File: src/rtl/fpga_cfg_readback.sv
// Serial readback of a parallel flop snapshot over a valid/ready bit link,
// with optional trailing even-parity beat and a global clock enable.
module fpga_cfg_readback #(
  parameter int WIDTH     = 32,
  parameter int MSB_FIRST = 0,
  parameter int PARITY_EN = 1
) (
  input  logic             clk_i,
  input  logic             reset_i,
  input  logic             E_i,
  input  logic             start_i,
  input  logic [WIDTH-1:0] data_i,
  output logic             sdo_o,
  output logic             sdo_valid_o,
  input  logic             sdo_ready_i,
  output logic             last_o,
  output logic             busy_o,
  output logic             done_o
);
  localparam int N  = WIDTH + PARITY_EN;
  localparam int CW = $clog2(N + 1);
  localparam logic [CW-1:0] CNT_LAST = CW'(N - 1);
  localparam logic [CW-1:0] CNT_PAR  = CW'(WIDTH);

  localparam logic [1:0] S_IDLE  = 2'd0;
  localparam logic [1:0] S_SHIFT = 2'd1;
  localparam logic [1:0] S_DONE  = 2'd2;

  logic [1:0]       state_q, state_d;
  logic [WIDTH-1:0] shreg_q, shreg_d;
  logic [CW-1:0]    cnt_q, cnt_d;
  logic             par_q, par_d;
  logic             in_shift, par_beat, data_bit, hs;

  assign in_shift    = (state_q == S_SHIFT);
  assign par_beat    = (PARITY_EN != 0) && (cnt_q == CNT_PAR);
  assign data_bit    = (MSB_FIRST != 0) ? shreg_q[WIDTH-1] : shreg_q[0];
  assign sdo_valid_o = in_shift & E_i;
  assign sdo_o       = in_shift & (par_beat ? par_q : data_bit);
  assign last_o      = sdo_valid_o & (cnt_q == CNT_LAST);
  assign hs          = sdo_valid_o & sdo_ready_i;
  assign busy_o      = (state_q != S_IDLE);
  assign done_o      = (state_q == S_DONE);

  always_comb begin
    state_d = state_q;
    shreg_d = shreg_q;
    cnt_d   = cnt_q;
    par_d   = par_q;
    // With E_i low nothing advances, mirroring the enable-gated storage flops.
    if (E_i) begin
      case (state_q)
        S_IDLE: begin
          if (start_i) begin
            shreg_d = data_i;
            cnt_d   = '0;
            par_d   = 1'b0;
            state_d = S_SHIFT;
          end
        end
        S_SHIFT: begin
          if (hs) begin
            shreg_d = (MSB_FIRST != 0) ? (shreg_q << 1) : (shreg_q >> 1);
            if (!par_beat) par_d = par_q ^ data_bit;
            cnt_d = cnt_q + 1'b1;
            if (last_o) state_d = S_DONE;
          end
        end
        S_DONE:  state_d = S_IDLE;
        default: state_d = S_IDLE;
      endcase
    end
  end

  always_ff @(posedge clk_i) begin
    if (reset_i) begin
      state_q <= S_IDLE;
      shreg_q <= '0;
      cnt_q   <= '0;
      par_q   <= 1'b0;
    end else begin
      state_q <= state_d;
      shreg_q <= shreg_d;
      cnt_q   <= cnt_d;
      par_q   <= par_d;
    end
  end
endmodule

File: config.mk
export PLATFORM = ihp-sg13g2
export DESIGN_NAME = fpga_cfg_readback
export DESIGN_NICKNAME = d
export VERILOG_FILES = /design/src/rtl/fpga_cfg_readback.sv
export SDC_FILE = /design/constraint.sdc
export NUM_CORES = 1
export LEC_CHECK = 0
export ABC_AREA = 0
export BUFFER_PORTS_ARGS = -buffer_cell sg13g2_buf_2
export CAP_MARGIN = 15
export CORE_MARGIN = 22
export CORE_UTILIZATION = 43
export CTS_CLUSTER_SIZE = 6
export DETAILED_ROUTE_END_ITERATION = 7
export GPL_TIMING_DRIVEN = 1
export SETUP_SLACK_MARGIN = 0.3
export SLEW_MARGIN = 20
export SYNTH_ARGS = -nofsm -noshare
export SYNTH_HDL_FRONTEND = slang
export SYNTH_SLANG_ARGS = --single-unit
File: constraint.sdc
create_clock -name clk_i -period 1.5 [get_ports clk_i]
set_clock_uncertainty 0.2 [all_clocks]
set_input_delay 0.45 -clock clk_i [delete_from_list [all_inputs] [get_ports clk_i]]
set_output_delay 0.45 -clock clk_i [all_outputs]
set_load 0.005 [all_outputs]
Word-level counts from Yosys, hierarchy flattened --
Index checks and enable logic that the tools add are counted.
Storage, ports and cells: flip-flop bits (word level) 41, output and inout bits 5, logic and storage cells 38
Operators by class: add/subtract/negate cells 1, eq/ne operators 7, multiplexer cells 15, bitwise operators 5, reduce and logical (&&, ||, !) cells 6
Operators by type and width (number):
- two-way mux 32 bit | 2
- case mux 32 bit (2 select lines) | 1
- two-way mux 6 bit | 2
- case mux 6 bit (2 select lines) | 1
- AND reduction 4 bit | 2
- adder 6 x 1 -> 6 bit (second input constant) | 1
- == test 6 bit (second input constant) | 1
- two-way mux 2 bit | 3
- != test 2 bit (second input constant) | 3
- AND reduction 5 bit | 1
- bitwise AND 1 bit | 4
- two-way mux 1 bit | 4
- case mux 2 bit (2 select lines) | 1
- nonzero test 2 bit | 2
- == test 2 x 1 -> 1 bit (second input constant) | 1
- == test 2 bit (second input constant) | 1
- logical NOT 2 bit | 1
- != test 2 x 1 -> 1 bit (second input constant) | 1
- case mux 1 bit (2 select lines) | 1
- XOR 1 bit | 1

Longest topological paths before layout --
Gate-level depths: netlist of run 1.
depth in word-level cells 6, gate-level depth with buffers 6, mapped depth without buffers 4

Least setup slack after synthesis of run 1 --
OpenSTA, ideal clock, no wires.
kind reg-to-output, start point register state_q[0], end point output last_o, arrival time 0.684 ns, required time 0.850 ns, slack 0.166 ns, cell stages (with the launch flop) 6, path buffers 2, cells stage by stage dfrbpq_1 -> nand2b_1 -> buf_4 -> buf_8 -> nor2_1 -> and2_1
On the way: longest elaborated chain between the ends 3
Ends and longest elaborated chain:
- from (decl) | line 29 | logic [1:0] state_q, state_d;
- from (signal assigned) | line 82 | state_q <= state_d;
- == test 2 x 1 -> 1 bit | line 35 | assign in_shift = (state_q == S_SHIFT);
- bitwise AND 1 bit | line 38 | assign sdo_valid_o = in_shift & E_i;
- via sdo_valid_o | line 14 | output logic sdo_valid_o,
- bitwise AND 1 bit | line 40 | assign last_o = sdo_valid_o & (cnt_q == CNT_LAST);
- to (decl) | line 16 | output logic last_o,
The timed path passes the listed nets, and every way through them passes these cells.

Worst setup path in the final report of run 1 --
start point register cnt_q[4], end point output last_o
On the way: longest elaborated chain between the ends 2
Ends and longest elaborated chain:
- from (decl) | line 31 | logic [CW-1:0] cnt_q, cnt_d;
- from (signal assigned) | line 84 | cnt_q <= cnt_d;
- == test 6 bit | line 40
- bitwise AND 1 bit | line 40
No other way between the ends.

==> run metrics, run 1 <==
launching point of the worst reg2reg path=cnt_q[3]$_SDFFE_PP0P_; final-report hold violation count=0; top post-synthesis cells by area=dfrbpq_1, mux2_1, nor2_1; cell leakage power=277.9 nW; buffer cell driving the clock tree root=buf_4; Final nets=418; grt ovf=0; DP Cell Count=334; wire length of the first global-routing pass=12150 µm; overall die area=21140 µm²; wirelength, routed=8455 µm; PwrDens=402.4 nW/µm²; register-to-register setup slack=-0.18 ns; most numerous cell types in the synthesized netlist=nor2_1, dfrbpq_1, mux2_1; most frequently used cell type in the post-synthesis netlist=nor2_1; Slew Viols, Final=0; initial core utilization=0.4440; total global-route track usage=0.05138; fraction of the yosys area taken by sequential cells=0.4544; Crit Reg-Reg Endpoint=par_q$_SDFFE_PP0P_; Flop pwr share=0.626; clock latency on the worst-skew pair=0.23 ns; count of nets left with antenna violations after detail routing=0; mean post-synth cell area=18.65 µm²; Worst Tran Pin Value=0.2179 ns; gpl congestion=0.4864; number of buffers added by the clock tree synthesis step=9; number of standard cells after synthesis=237; pins over their fanout limit=0; type of the tightest min-delay check=reg2reg; violations in the final reports=negative setup slack; Synth Warn #=1; routed wirelength normalized by instance count=21.90 µm; I/O Buffers=41; max-cap viol count=0; flip-flop and latch count after synthesis=41; DPL Wire Length=5875 µm; first-iteration detailed-routing DRC count=105; area after detailed placement=5251 µm²; unrepaired setup endpoints after global routing=true; total number of H-tree levels=3; vias after detailed routing=1992; worst-case setup margin in the final layout=-0.2209 ns; Register-to-Register Path Depth=13; Area Overhead vs Synth=42.32%; internal power component=2.054 mW; highest achievable clock rate=581.1 MHz; number of clock sinks seen by CTS=41; Top-Level Pins=42; die extent in y=145.4 µm; switching power total=0.4771 mW; number of antenna violations at the first check in global routing=0; tapcell count=0; Setup Crit Path Kind=reg2out; row cnt=26; register clock-pin slew on the reported worst setup and hold paths=0.05 ns; main flop type after synthesis=dfrbpq_1; endpoint required time on the critical path=0.85 ns; smallest hold slack=0.1030 ns; CP Capture Type=output port; unique cell type count in the Yosys netlist=32; fin area=6291 µm²; proportion of total power due to net switching=0.1885; highest net fanout along the worst path=3; proportion of layout cells with a drive suffix above 1=0.5181; Die Span X=145.4 µm; proportion of power drawn by combinational gates=0.178; Antenna Diode Count=0; proportion of netlist area held by the largest area contributor=0.4544; CTS Buffer Depth=2; largest area contributor in the synthesized netlist=dfrbpq_1; Final period util=1.147; first drt pass iteration count=4; Tmin final=1.721 ns; Max-slew headroom=0.9131; Placeable Area=9954 µm²; final core occ=0.6320; element type at the critical path start=flop; Max IR drop VDD=0.003358 V; status=complete, but fails checks; Mapped Area=4420 µm²; setup tns final=-0.5932 ns; via count of the first global-routing pass=1981; maximum number of pins on one net before global-route repair=9; Overall Power=2.531 mW; Via-to-Cell Ratio=5.161; remaining routing DRC violations=0; proportion of power drawn by the clock network=0.195; number of setup violations in the final report=3; capturing element of the worst setup path=last_o; Data arrival, critical path=1.07 ns; Critical Path Source=cnt_q[4]$_SDFFE_PP0P_; clock tree from TritonCTS=built; post-placement setup slack=0.02958 ns; post-layout instance count excluding filler cells=386
-- repair_timing --
action | in CTS | in global routing
pin swaps | 5 | 54
endpoints found under the setup margin | 34 | 44
resized for setup | 10 | 82
setup buffers | 15 | 21
hold buffers | 0 | 0
-- registers in the layout, summed over array words and instances (netlist names) --
signal / count
cnt_q: 6
par_q: 1
shreg_q: 32
state_q: 2
-- area by class of cell --
class                      count  area (µm²)
clock buffer                   9       130.6
clock inverter                 7       38.10
fill                         507        3663
sequential                    41        2021
timing repair buffer         108        1470
inverter                       2       10.89
multi-input combinational    178        2322
tie                           41       297.6
-- metal layers --
layer / track usage / routed length (µm)
Metal2: 0.1380 / 5012
Metal5: 0 / 0
Metal3: 0.07467 / 3304
Metal4: 0.0008722 / 138
-- cell families (layout without fill, tap and decap cells) --
logic type / Yosys count / count (layout) / share of synthesized area
mux: 32 / 32 / 0.1318
flops: 41 / 41 / 0.4544
other cells: 1 / 41 / 0.001642
compound gates: 11 / 11 / 0.02503
xor+xnor: 4 / 4 / 0.01314
buf+inv: 17 / 126 / 0.07800
simple gates: 131 / 131 / 0.2960
-- power groups by stage --
stage	clock network (mW)	registers (mW)	logic, mW
after floorplan	0	1.59	0.259
after global placement	0	1.60	0.319
after detailed placement	0	1.60	0.323
after CTS	0.510	1.58	0.336
after global routing	0.554	1.59	0.482
final	0.495	1.59	0.451
-- cell usage in the layout, fill, tap and decap left out, types with 2 or more instances in the layout --
cell,instances
tiehi,41
mux2_1,31
buf_1,28
a21oi_1,3
nand2_2,2
nor2_1,10
nand3_1,3
a21oi_2,2
nand2b_2,2
xor2_1,4
inv_1,9
and2_1,3
dfrbpq_2,7
or2_1,2
buf_4,11
nor2_2,61
nand3b_1,2
buf_16,9
nand4_1,3
dfrbpq_1,34
nand2b_1,2
buf_2,55
buf_8,14
nand2_1,2
o21ai_1,3
nor3_2,31
-- worst max-delay path, stage by stage, from the launching register on --
cell	delay [ns]
dfrbpq_2	0.20
nand2b_2	0.12
nor4_2	0.22
buf_2	0.14
and2_1	0.09
buf_2	0.07
-- how the worst min path moves through the flow --
stage	from	end	cells past startpoint
3_3_place_gp	shreg_q[2]$_SDFFE_PP0P_	shreg_q[2]$_SDFFE_PP0P_	2
2_1_floorplan	shreg_q[2]$_SDFFE_PP0P_	shreg_q[2]$_SDFFE_PP0P_	2
4_1_cts	shreg_q[2]$_SDFFE_PP0P_	shreg_q[2]$_SDFFE_PP0P_	2
3_5_place_dp	shreg_q[2]$_SDFFE_PP0P_	shreg_q[2]$_SDFFE_PP0P_	2
6_report	shreg_q[1]$_SDFFE_PP0P_	shreg_q[1]$_SDFFE_PP0P_	2
5_1_grt	shreg_q[3]$_SDFFE_PP0P_	shreg_q[3]$_SDFFE_PP0P_	2
Note: power is estimated with default switching activity, not from simulation.
==> run 2: changes to the inputs <==
- CORE_UTILIZATION: 43 -> 45
- PLACE_DENSITY: default -> 0.66
==> run 2 against run 1 <==
Setup slack better by 0.078 ns. Sequential power about the same. Critical endpoint is now sdo_o. Critical path type unchanged. Die area fell by 3.1%. Register-to-register slack improved by 0.40 ns. Core utilization is 0.13 points higher. Power fell by 0.81%. Global-route usage up 0.33 points. Count of clock-buffer cells in the layout stayed put. Fmax rose by 4.7%. Non-clock buffer count fell by 11. The run still ends with negative setup slack unresolved. Routed wire length fell by 6.5%. Largest power group unchanged.
==> run metrics, run 2 (same netlist as run 1, synthesis figures left out) <==
status=complete, but fails checks; violations in the final reports=negative setup slack; post-placement setup slack=-0.003738 ns (-0.03332 ns); register clock-pin slew on the reported worst setup and hold paths=0.04 ns (about the same); number of buffers added by the clock tree synthesis step=9 (unchanged); Overall Power=2.511 mW (-0.81%); worst-case setup margin in the final layout=-0.1434 ns (+0.07752 ns); overall die area=20480 µm² (-3.1%); endpoint required time on the critical path=0.85 ns (about the same); via count of the first global-routing pass=2002 (+1.1%); max-cap viol count=0 (unchanged); Max-slew headroom=0.9216 (+0.008477); Antenna Diode Count=0 (unchanged); Setup Crit Path Kind=reg2out; first-iteration detailed-routing DRC count=86 (-18%); Biggest register=shreg_q; Final period util=1.096 (-0.05168); type of the tightest min-delay check=reg2reg; highest achievable clock rate=608.5 MHz (+4.7%); leading cell type in the layout, fill and taps excluded=nor2_2; Worst Tran Pin Value=0.1967 ns (-0.02126 ns); routed wirelength normalized by instance count=21.08 µm (-3.8%); commonest cells after routing, fill and taps aside=nor2_2, buf_2, tiehi, dfrbpq_1; Tmin final=1.643 ns (-0.07752 ns); vias after detailed routing=1861 (-6.6%); largest registers=shreg_q (32), cnt_q (6), state_q (2); Max IR drop VDD=0.002863 V (-15%); PwrDens=407.9 nW/µm² (+1.4%); post-layout instance count excluding filler cells=375 (-2.8%); CTS Buffer Depth=2 (unchanged); DP Cell Count=335 (+0.30%); proportion of layout cells with a drive suffix above 1=0.5067 (-0.01147); unrepaired setup endpoints after global routing=true; I/O Buffers=41 (unchanged); initial core utilization=0.4548 (+0.01078); CP Capture Type=output port; Final nets=407 (-2.6%); highest net fanout along the worst path=2 (-1); die extent in y=143.1 µm (-1.6%); count of nets left with antenna violations after detail routing=0 (unchanged); remaining routing DRC violations=0 (unchanged); series of cell instances along the critical path=or4_2 -> o21ai_1 -> a21oi_1 -> buf_2; clock tree from TritonCTS=built; area after detailed placement=5166 µm² (-1.6%); maximum number of pins on one net before global-route repair=9 (unchanged); buffer cell driving the clock tree root=buf_4; maximum cell stage delay along the critical path=0.24 ns (+0.02 ns); first drt pass iteration count=4 (unchanged); DPL Wire Length=5774 µm (-1.7%); row cnt=26 (unchanged); number of clock sinks seen by CTS=41 (unchanged); gpl congestion=0.4885 (+0.43%); total number of H-tree levels=3 (unchanged); Die Span X=143.1 µm (-1.6%); max FFs per register=32 (unchanged); Placeable Area=9718 µm² (-2.4%); Data arrival, critical path=0.99 ns (-0.08 ns); number of setup violations in the final report=2 (-1); fin area=6154 µm² (-2.2%); Top-Level Pins=42 (unchanged); setup tns final=-0.2671 ns (+0.3261 ns); final-report hold violation count=0 (unchanged); number of antenna violations at the first check in global routing=0 (unchanged); cell with the largest stage delay on the worst path=or4_2; element type at the critical path start=flop; wirelength, routed=7906 µm (-6.5%); final core occ=0.6333 (+0.001336); clock latency on the worst-skew pair=0.23 ns (about the same); Area Overhead vs Synth=39.24%; Slew Viols, Final=0 (unchanged); cell leakage power=270.5 nW (-2.7%); grt ovf=0 (unchanged); tapcell count=0 (unchanged); wire length of the first global-routing pass=12280 µm (+1.1%); total global-route track usage=0.05466 (+0.003277); smallest hold slack=0.1043 ns (+0.001273 ns); Via-to-Cell Ratio=4.963 (-3.8%); pins over their fanout limit=0 (unchanged)
run 2: path summary, 6_finish.rpt:
| kind | start | slack (ns) | end | depth (start not counted) |
|---|---|---|---|---|
| worst max-delay path | cnt_q[3]$_SDFFE_PP0P_ | -0.14 | sdo_o | 4 |
| worst min-delay path | shreg_q[16]$_SDFFE_PP0P_ | 0.10 | shreg_q[16]$_SDFFE_PP0P_ | 2 |
| worst max register to register | state_q[0]$_SDFFE_PP0P_ | 0.22 | shreg_q[19]$_SDFFE_PP0P_ | 7 |
| worst min register to register | shreg_q[16]$_SDFFE_PP0P_ | 0.10 | shreg_q[16]$_SDFFE_PP0P_ | 2 |
run 2: repair_timing:
action | in CTS | in global routing
endpoints found under the hold margin | 0 | 0
resized for setup | 74 | 15
pin swaps | 20 | 15
setup buffers | 18 | 6
hold buffers | 0 | 0
endpoints found under the setup margin | 38 | 43
run 2: area by class of cell:
type,count,area (µm²)
sequential,41,2019
inverter,2,10.89
clock inverter,7,38.10
fill,490,3563
timing repair buffer,97,1363
clock buffer,9,130.6
tie,41,297.6
multi-input combinational,178,2295
run 2: worst max-delay path: cells and delay by family (launching register included):
family	cells	cell delay (ns)
AOI/OAI and AO/OA	2	0.23
DFF	1	0.20
and+or+nand+nor	1	0.24
buffers and inverters	1	0.09
run 2: routing by layer:
| layer | vias up | part of all wire | wire (µm) | global-route usage |
|---|---|---|---|---|
| Metal5 | - | 0 | 0 | 0 |
| Metal4 | 0 | 0.0048 | 38 | 0 |
| Metal3 | 12 | 0.40 | 3180 | 0.07961 |
| Metal2 | 784 | 0.59 | 4687 | 0.1479 |
| Metal1 | 1065 | - | - | - |
run 2: power breakdown:
group          internal, mW  switching (mW)
Combinational         0.254           0.177
Clock                 0.234           0.259
Sequential             1.56          0.0277
==> run 3: changes to the inputs <==
--- a/config.mk
+++ b/config.mk
@@ -9,4 +9,5 @@
 export BUFFER_PORTS_ARGS = -buffer_cell sg13g2_buf_2
 export CAP_MARGIN = 15
+export CORE_ASPECT_RATIO = 1.5
 export CORE_MARGIN = 22
 export CORE_UTILIZATION = 45
==> constraint.sdc (replaced) <==
create_clock -name clk_i -period 1.5 [get_ports clk_i]
set_clock_uncertainty 0.2 [all_clocks]
set_input_delay 0.225 -clock clk_i [delete_from_list [all_inputs] [get_ports clk_i]]
set_output_delay 0.225 -clock clk_i [all_outputs]
set_load 0.005 [all_outputs]
==> run 3 against run 2 <==
Via count grew 0.59%. Power down 0.73%. Final cell count increased by 1.1%. Combinational power decreased by 4.6%. The flow now finishes without violations. Sequential power hardly changed. Worst hold slack worse by 0.069 ns. Core utilization grew 0.74 points. Cell area is 1.6% lower. Fmax grew 13%.
==> run metrics, run 3 (same netlist as run 1, synthesis figures left out) <==
status=complete, no violations; CTS Buffer Depth=2 (unchanged); Max-slew headroom=0.9174 (-0.004181); number of setup violations in the final report=0 (-2); clock tree from TritonCTS=built; remaining routing DRC violations=0 (unchanged); element type at the critical path start=flop; post-placement setup slack=0.1474 ns (+0.1511 ns); series of cell instances along the critical path=nand2b_2 -> nor4_2 -> nand2_1 -> a21oi_2 -> buf_2; Biggest register=shreg_q; Area Overhead vs Synth=36.99%; Overall Power=2.492 mW (-0.73%); endpoint required time on the critical path=1.07 ns (+0.22 ns); sum of Metal4 wire segment lengths after detailed routing=63 µm (+66%); Die Span X=124.9 µm (-13%); register clock-pin slew on the reported worst setup and hold paths=0.05 ns (about the same); type of the tightest min-delay check=in2reg; number of antenna violations at the first check in global routing=0 (unchanged); unrepaired setup endpoints after global routing=true; Final period util=0.9665 (-0.1291); largest registers=shreg_q (32), cnt_q (6), state_q (2); tapcell count=0 (unchanged); buffer cell driving the clock tree root=buf_4; Worst path top cell family by delay=simple AND/OR/NAND/NOR gates; I/O Buffers=41 (unchanged); Setup Crit Path Kind=reg2out; DPL Wire Length=5883 µm (+1.9%); first drt pass iteration count=4 (unchanged); gpl congestion=0.5173 (+5.9%); wirelength, routed=8291 µm (+4.9%); Antenna Diode Count=0 (unchanged); commonest cells after routing, fill and taps aside=nor2_1, buf_2, tiehi, dfrbpq_1; grt ovf=0 (unchanged); via count of the first global-routing pass=1937 (-3.2%); post-layout instance count excluding filler cells=379 (+1.1%); DP Cell Count=326 (-2.7%); Tmin final=1.450 ns (-0.1937 ns); die extent in y=165.4 µm (+16%); PwrDens=411.6 nW/µm² (+0.91%); number of buffers added by the clock tree synthesis step=9 (unchanged); vias after detailed routing=1872 (+0.59%); final core occ=0.6407 (+0.007437); CP Capture Type=output port; pins over their fanout limit=0 (unchanged); cell leakage power=262.5 nW (-2.9%); final-report hold violation count=0 (unchanged); cell with the largest stage delay on the worst path=nor4_2; overall die area=20660 µm² (+0.88%); wire length of the first global-routing pass=12260 µm (-0.18%); max-cap viol count=0 (unchanged); Detail Route Metal3 WL=3094 µm (-2.7%); highest net fanout along the worst path=3 (+1); Data arrival, critical path=1.02 ns (+0.03 ns); count of nets left with antenna violations after detail routing=0 (unchanged); number of clock sinks seen by CTS=41 (unchanged); Max IR drop VDD=0.003411 V (+19%); proportion of layout cells with a drive suffix above 1=0.3879 (-0.1188); setup tns final=0 ns (+0.2671 ns); Worst Tran Pin Value=0.2072 ns (+0.01048 ns); Top-Level Pins=42 (unchanged); row cnt=31 (+19%); Placeable Area=9449 µm² (-2.8%); clock latency on the worst-skew pair=0.23 ns (about the same); routed wirelength normalized by instance count=21.88 µm (+3.8%); max FFs per register=32 (unchanged); maximum cell stage delay along the critical path=0.20 ns (-0.04 ns); routed length on Metal2=5132 µm (+9.5%); Slew Viols, Final=0 (unchanged); total number of H-tree levels=3 (unchanged); maximum number of pins on one net before global-route repair=9 (unchanged); highest achievable clock rate=689.8 MHz (+13%); Final nets=411 (+0.98%); Via-to-Cell Ratio=4.939 (-0.47%); leading cell type in the layout, fill and taps excluded=nor2_1; first-iteration detailed-routing DRC count=84 (-2.3%); total global-route track usage=0.05447 (-0.0001901); crit path buf inv count=1 (unchanged); initial core utilization=0.4677 (+0.01292); worst-case setup margin in the final layout=0.05030 ns (+0.1937 ns)
[run 3: cell types whose count changed in the layout (fill, tap and decap cells not counted), moves of 2 or more]
cell,before,now
buf_1,19,31
buf_16,7,9
buf_2,51,46
buf_4,12,9
buf_8,17,12
dlygate4sd3_1,0,3
nor2_1,15,48
nor2_2,56,23
[run 3: final timing paths]
| kind | start | end | slack (ns) | depth (start not counted) |
|---|---|---|---|---|
| hold / removal | E_i | state_q[1]$_SDFFE_PP0P_ | 0.04 | 3 |
| hold reg to reg | shreg_q[16]$_SDFFE_PP0P_ | shreg_q[16]$_SDFFE_PP0P_ | 0.12 | 2 |
| setup reg to reg | state_q[0]$_SDFFE_PP0P_ | shreg_q[29]$_SDFFE_PP0P_ | 0.17 | 7 |
| setup / recovery | cnt_q[4]$_SDFFE_PP0P_ | sdo_o | 0.05 | 5 |
[run 3: repair_timing]
action	in CTS	in global routing
endpoints found under the setup margin	36	38
endpoints found under the hold margin	5	0
gates resized for setup	25	69
hold buffers	3	0
pin swaps	7	21
setup buffers	8	26
[run 3: area by class of cell]
| type | instances | area (µm²) |
|---|---|---|
| inverter | 2 | 10.89 |
| fill | 465 | 3395 |
| timing repair buffer | 101 | 1383 |
| multi-input combinational | 178 | 2174 |
| clock buffer | 9 | 130.6 |
| clock inverter | 7 | 38.10 |
| sequential | 41 | 2021 |
| tie | 41 | 297.6 |
[run 3: layer usage]
| metal | part of all wire | vias to the layer above | track usage |
|---|---|---|---|
| Metal1 | - | 1071 | - |
| Metal2 | 0.62 | 784 | 0.1546 |
| Metal3 | 0.37 | 17 | 0.07469 |
| Metal4 | 0.0076 | 0 | 0 |
| Metal5 | 0 | - | 0 |
[run 3: stage by stage]
stage	instance area (µm²)	hold slack (ns)
2_1_floorplan	4710	0.08994
5_1_grt	6055	0.03003
4_1_cts	5320	0.01643
3_5_place_dp	4935	0.1217
3_3_place_gp	4935	0.1095
6_report	6055	0.03569
[run 3: tightest hold or removal path, stage by stage]
cell and delay (ns):
buf_2 0.08, nand2b_1 0.08, a21oi_1 0.05
[run 3: where the power goes]
group	internal [mW]	switching (mW)
registers	1.56	0.0258
clock network	0.234	0.263
logic	0.242	0.170
